`src/rtl/data_mem_responder_pkg.sv`:
```
// data_mem_responder_pkg: shared FSM encoding and word width for the data memory responder.
package data_mem_responder_pkg;
  localparam int WORD_W = 32;
  typedef enum logic [1:0] {IDLE = 2'd0, WAIT = 2'd1, RESP = 2'd2} state_t;
endpackage

```
`src/rtl/data_mem_responder_dmem_array.sv`:
```
// dmem_array: DEPTH x 32 byte-writable synchronous RAM, one write port and one registered read port.
module dmem_array
  import data_mem_responder_pkg::*;
#(
  parameter int DEPTH = 64,
  parameter int AW    = 6
) (
  input  logic              clk,
  input  logic              i_we,
  input  logic [3:0]        i_be,
  input  logic [AW-1:0]     i_waddr,
  input  logic [WORD_W-1:0] i_wdata,
  input  logic              i_re,
  input  logic [AW-1:0]     i_raddr,
  output logic [WORD_W-1:0] o_rdata
);
  logic [WORD_W-1:0] r_mem [DEPTH];
  always_ff @(posedge clk) begin
    for (int b = 0; b < 4; b++)
      if (i_we && i_be[b]) r_mem[i_waddr][8*b +: 8] <= i_wdata[8*b +: 8];
    if (i_re) o_rdata <= r_mem[i_raddr];
  end
endmodule

```
`src/rtl/data_mem_responder.sv`:
```
// data_mem_responder: single-outstanding valid/ready data memory with fixed response latency.
// Memory is accessed only on the edge entering RESP; errors never touch memory.
module data_mem_responder
  import data_mem_responder_pkg::*;
#(
  parameter int DEPTH   = 64,
  parameter int LATENCY = 2
) (
  input  logic              clk,
  input  logic              reset,
  input  logic              req_valid,
  output logic              req_ready,
  input  logic              req_we,
  input  logic [31:0]       req_addr,
  input  logic [WORD_W-1:0] req_wdata,
  input  logic [3:0]        req_be,
  output logic              resp_valid,
  input  logic              resp_ready,
  output logic [WORD_W-1:0] resp_rdata,
  output logic              resp_err
);
  localparam int AW = DEPTH > 1 ? $clog2(DEPTH) : 1;
  state_t r_state, w_next;
  logic r_live, r_we, r_err, r_load_ok;
  logic [3:0] r_cnt, r_be;
  logic [31:0] r_addr;
  logic [WORD_W-1:0] r_wdata, w_ram_rdata;
  logic w_idle, w_req_xfer, w_enter, w_we, w_err;
  logic [3:0] w_be;
  logic [31:0] w_addr;
  logic [WORD_W-1:0] w_wdata;
  assign w_idle     = r_state == IDLE;
  assign w_req_xfer = req_valid && req_ready;
  // with LATENCY 0 the access happens on the accept edge, so use the live request
  assign w_we    = w_idle ? req_we    : r_we;
  assign w_addr  = w_idle ? req_addr  : r_addr;
  assign w_wdata = w_idle ? req_wdata : r_wdata;
  assign w_be    = w_idle ? req_be    : r_be;
  assign w_err   = (|w_addr[1:0]) || ({2'b00, w_addr[31:2]} >= 32'(DEPTH));
  assign w_enter = (w_next == RESP) && (r_state != RESP);
  always_ff @(posedge clk or negedge reset)
    if (!reset) r_state <= IDLE;
    else        r_state <= w_next;
  always_comb begin
    w_next = (w_idle && w_req_xfer) ? ((LATENCY == 0) ? RESP : WAIT)
           : (r_state == WAIT && r_cnt == 4'd0) ? RESP
           : (r_state == RESP && resp_ready) ? IDLE
           : r_state;
  end
  always_comb begin
    req_ready  = r_live && w_idle;
    resp_valid = r_state == RESP;
    resp_rdata = r_load_ok ? w_ram_rdata : '0;
    resp_err   = r_err;
  end
  always_ff @(posedge clk or negedge reset) begin
    if (!reset) begin
      r_live    <= 1'b0;
      r_cnt     <= 4'd0;
      r_we      <= 1'b0;
      r_addr    <= '0;
      r_wdata   <= '0;
      r_be      <= 4'd0;
      r_err     <= 1'b0;
      r_load_ok <= 1'b0;
    end else begin
      r_live <= 1'b1;
      if (w_idle && w_req_xfer) begin
        r_we    <= req_we;
        r_addr  <= req_addr;
        r_wdata <= req_wdata;
        r_be    <= req_be;
        r_cnt   <= (LATENCY == 0) ? 4'd0 : 4'(LATENCY - 1);
      end else if (r_state == WAIT && r_cnt != 4'd0) begin
        r_cnt <= r_cnt - 4'd1;
      end
      if (w_enter) begin
        r_err     <= w_err;
        r_load_ok <= !w_we && !w_err;
      end else if (resp_valid && resp_ready) begin
        r_err     <= 1'b0;
        r_load_ok <= 1'b0;
      end
    end
  end
  dmem_array #(.DEPTH(DEPTH), .AW(AW)) u_array (
    .clk     (clk),
    .i_we    (w_enter && w_we && !w_err),
    .i_be    (w_be),
    .i_waddr (w_addr[AW+1:2]),
    .i_wdata (w_wdata),
    .i_re    (w_enter && !w_we && !w_err),
    .i_raddr (w_addr[AW+1:2]),
    .o_rdata (w_ram_rdata)
  );
endmodule

```
`config.mk`:
```
export PLATFORM = ihp-sg13g2
export DESIGN_NAME = data_mem_responder
export DESIGN_NICKNAME = d
export VERILOG_FILES = /design/src/rtl/data_mem_responder_pkg.sv /design/src/rtl/data_mem_responder_dmem_array.sv /design/src/rtl/data_mem_responder.sv
export SDC_FILE = /design/constraint.sdc
export NUM_CORES = 2
export LEC_CHECK = 0
export BUFFER_PORTS_ARGS = -buffer_cell sg13g2_buf_4
export CAP_MARGIN = 10
export CORE_MARGIN = 22
export CORE_UTILIZATION = 62
export DETAILED_ROUTE_END_ITERATION = 12
export PLACE_DENSITY = 0.81
export SLEW_MARGIN = 20
export SYNTH_ARGS = -nofsm -noshare
export SYNTH_HDL_FRONTEND = slang
export SYNTH_SLANG_ARGS = --single-unit
```
`constraint.sdc`:
```
create_clock -name clk -period 2.6 [get_ports clk]
set_input_delay 0.52 -clock clk [delete_from_list [all_inputs] [get_ports clk]]
set_output_delay 0.52 -clock clk [all_outputs]
set_load 0.05 [all_outputs]
```
==> results by group <==
Run status
  – Failing checks: fanout limit
  – Status: complete, but fails checks

Floorplan
  – Die height: 602 um
  – FP Rows: 147
  – Starting density of the core: 62.3%
  – Top Ports: between 100 and 150
  – Die ar.: 362000 um2
  – Die W: 602 um
  – Well tap count: 0
  – Core Area: about 310000 um2

Pwr
  – Sequential Power Share: 45.5%
  – Power Density: about 440 nW/um2
  – Internal: roughly 75 mW
  – Logic pwr share: 22.2%
  – Psw: 26.4 mW
  – LEAKAGE: between 6000 and 7000 nW
  – Sw frac: 26.0%
  – Clock Power Share: 32.3%
  – VDD IR max: ~13 mV

Synth
  – Synth Instances: 8005
  – Synth Cell Area: 193000 um2
  – Seq cells post-synth: 2158
  – Synth top area cells: dfrbpq_1 (55%), mux2_1 (20%), mux2_2 (5.6%), a22oi_1 (3.4%), buf_8 (2.9%)
  – Post-synth top area share: 54.8%
  – Sequential share of the synthesized area: 54.8%
  – Post-synth cell types: 38
  – Average instance area after synthesis: 24.1 um2
  – Syn. warnings: 1
  – Largest area contributor in the netlist: dfrbpq_1

Min path
  – WHS Path Cells: 2
  – WHS Endpoint: r_cnt[1]
  – Hold Startpoint: req_valid
  – Hold Crit Class: input port to flop

Route
  – DRC errors left: 0
  – Antenna viol nets, final: 0
  – Initial DRT Pass Iterations: 5
  – DR vias/cell: 6.78
  – Routed vias: 75658
  – Post-Route WL: 457 mm
  – Initial DRC count: ~6200
  – WL/cell: 41.0 um

Finish
  – Layout Cells excl Fill: between 10000 and 15000
  – Commonest non-fill, non-tap cell in the layout: dfrbpq_1
  – Share of cells above drive strength 1: 17.4%
  – Filler instances: 11702
  – Fin nets: 11185
  – Area grow syn2layout: 18.7%
  – Seq. cell area: 106000 um2
  – Design area: between 200000 and 250000 um2
  – Final Core Density: approximately three quarters
  – Most frequent cells in the layout: dfrbpq_1 (2158), mux2_1 (2104), tiehi (2081), buf_1 (841), a22oi_1 (609)
  – Area occupied by multi-input gates: 72200 um2

CTS
  – Clk Tree Root Cell: buf_16
  – CTS buffer count: roughly 350
  – Worst skew pair latency: between 0.4 and 0.5 ns
  – Reg clk slew, reported paths: approximately 0.030 ns
  – H-tree Lvls: 6
  – Clock Path Buffers: 4
  – Clock sink total: 2158
  – CTS tree: done

Place
  – Placed instance area: about 210000 um2
  – IO Port Bufs: 107
  – Routability cong.: between 0.5 and 0.6
  – Cell Count Post-Placement: ~11000
  – Post-DP HPWL: 338 mm

Worst setup path
  – Setup CP Type: flop to flop
  – Reg2reg end: u_array.o_rdata[16]
  – CP Launch Type: flop
  – Reg2reg setup slack: 0.11 ns
  – Crit path max fanout: 8
  – CP required: 2.94 ns
  – Crit path DAT: about 2.8 ns
  – R2R cell count: 12
  – CP Capture Type: flop
  – Reg2reg start: r_addr[4]

GRT
  – Initial antenna violation count: 1
  – Total GRT Usage: between 15 and 20%
  – Remaining global-route overflow: 0
  – First-pass GRT wire length: between 600 and 700 mm
  – Largest net degree at the start of global routing: 17
  – Vias in the first global route: 76194

Timing
  – Crit share post-route: between 90 and 100%
  – Worst Tran Pin Value: 0.793 ns
  – Fin Clk Skew: 0.0164 ns
  – Setup Viol. Count Final: 0
  – Fin. Hold Viols: 0
  – Max Slew Vio Count: 0
  – Pins over their fanout limit: 1
  – Max transition margin: 68.4%
  – Hold Slack: 0.215 ns
  – Maximum clock rate: roughly 0.4 GHz
  – Tmin final: 2.49 ns

Run
  – Max Cap Viol: 0
## Yosys cell counts, drive strengths merged
cell type,count
nand3b,5
and2,114
a21o,52
a22oi,609
nor2,34
nand2b,24
mux2,2647
nor2b,7
dfrbpq,2158
nand4,144
nor3,179
nand2,204
or2,10
nand3,321
a21oi,92
and4,55
and3,46
inv,26
or4,3
buf,995
o21ai,153
a221oi,93
tiehi,1
nor4,33
## repair_timing
action                     CTS  global route
hold buffers                 0             0
pin swaps                    1            13
setup endpoints to repair   17          1440
resized for setup            8            55
setup buffers                0            14
## power by group through the flow
stage / clock network, mW / registers (mW) / logic (mW)
after detailed placement: 0 / 46.4 / 21.7
after global placement: 0 / 46.4 / 21.4
after CTS: 32.4 / 46.0 / 21.9
after floorplan: 0 / 46.3 / 13.0
after global routing: 33.7 / 46.1 / 23.6
final: 32.7 / 46.0 / 22.5
## layer usage
layer | routed length, um | global-route usage, % | part of all wire (%)
Metal5 | 1460 | 0.0408 | 0.32
Metal4 | 30500 | 1.24 | 6.7
Metal3 | 204000 | 25.6 | 45
Metal2 | 221000 | 37.1 | 48
## final cells by class
class	count	area share (%)
antenna	2	0.00476
timing repair buffer	1669	7.83
clock inverter	1	0.00317
clock buffer	393	7.79
inverter	26	0.0634
multi-input combinational	4825	31.5
sequential	2158	46.2
tie	2081	6.60
## flip-flops by register name, indices dropped and copies added, names as in the netlist
name,flops
resp_err,1
r_state,2
r_addr,32
r_be,4
r_load_ok,1
u_array.o_rdata,32
u_array.r_mem,2048
r_we,1
r_live,1
r_wdata,32
r_cnt,4
## critical path: stages, from the launching register on
cell and delay, ns:
dfrbpq_1 0.35, o21ai_1 0.14, buf_2 0.13, buf_1 0.08, nor2_1 0.42, buf_2 0.28
buf_2 0.23, a22oi_1 0.12, and2_1 0.09, and4_1 0.11, o21ai_1 0.17, or4_1 0.16
mux2_1 0.08
## cells by family (layout without fill, tap and decap cells)
group	count (synthesis)	count (layout)	share of synthesized area, %
AOI/OAI and AO/OA	999	999	5.63
muxes	2647	2647	25.4
DFF	2158	2158	54.8
and+or+nand+nor	1179	1179	6.37
other	1	2083	0.00376
buffers and inverters	1021	2089	7.77
## how the worst max path moves through the flow
stage                     slack (ns)          from               endpoint
after detailed placement       -0.17    r_state[0]     u_array.o_rdata[9]
after CTS                     0.0006    r_state[0]  u_array.r_mem[57][28]
final                           0.11     r_addr[4]    u_array.o_rdata[16]
after global placement         -0.10    r_state[0]     u_array.o_rdata[9]
after global routing           -0.01    r_state[0]  u_array.r_mem[26][31]
after floorplan                 0.65  req_addr[31]  u_array.r_mem[41][31]
## metrics by stage
stage	setup slack, ns	setup TNS (ns)	power (mW)
final	0.111	0	101
after global routing	-0.0132	-0.0363	103
after CTS	0.000617	0	100
after detailed placement	-0.175	-3.48	68.1
after global placement	-0.103	-0.223	67.8
after floorplan	0.653	0	59.3
No activity file was read; power rests on OpenSTA's default activity.
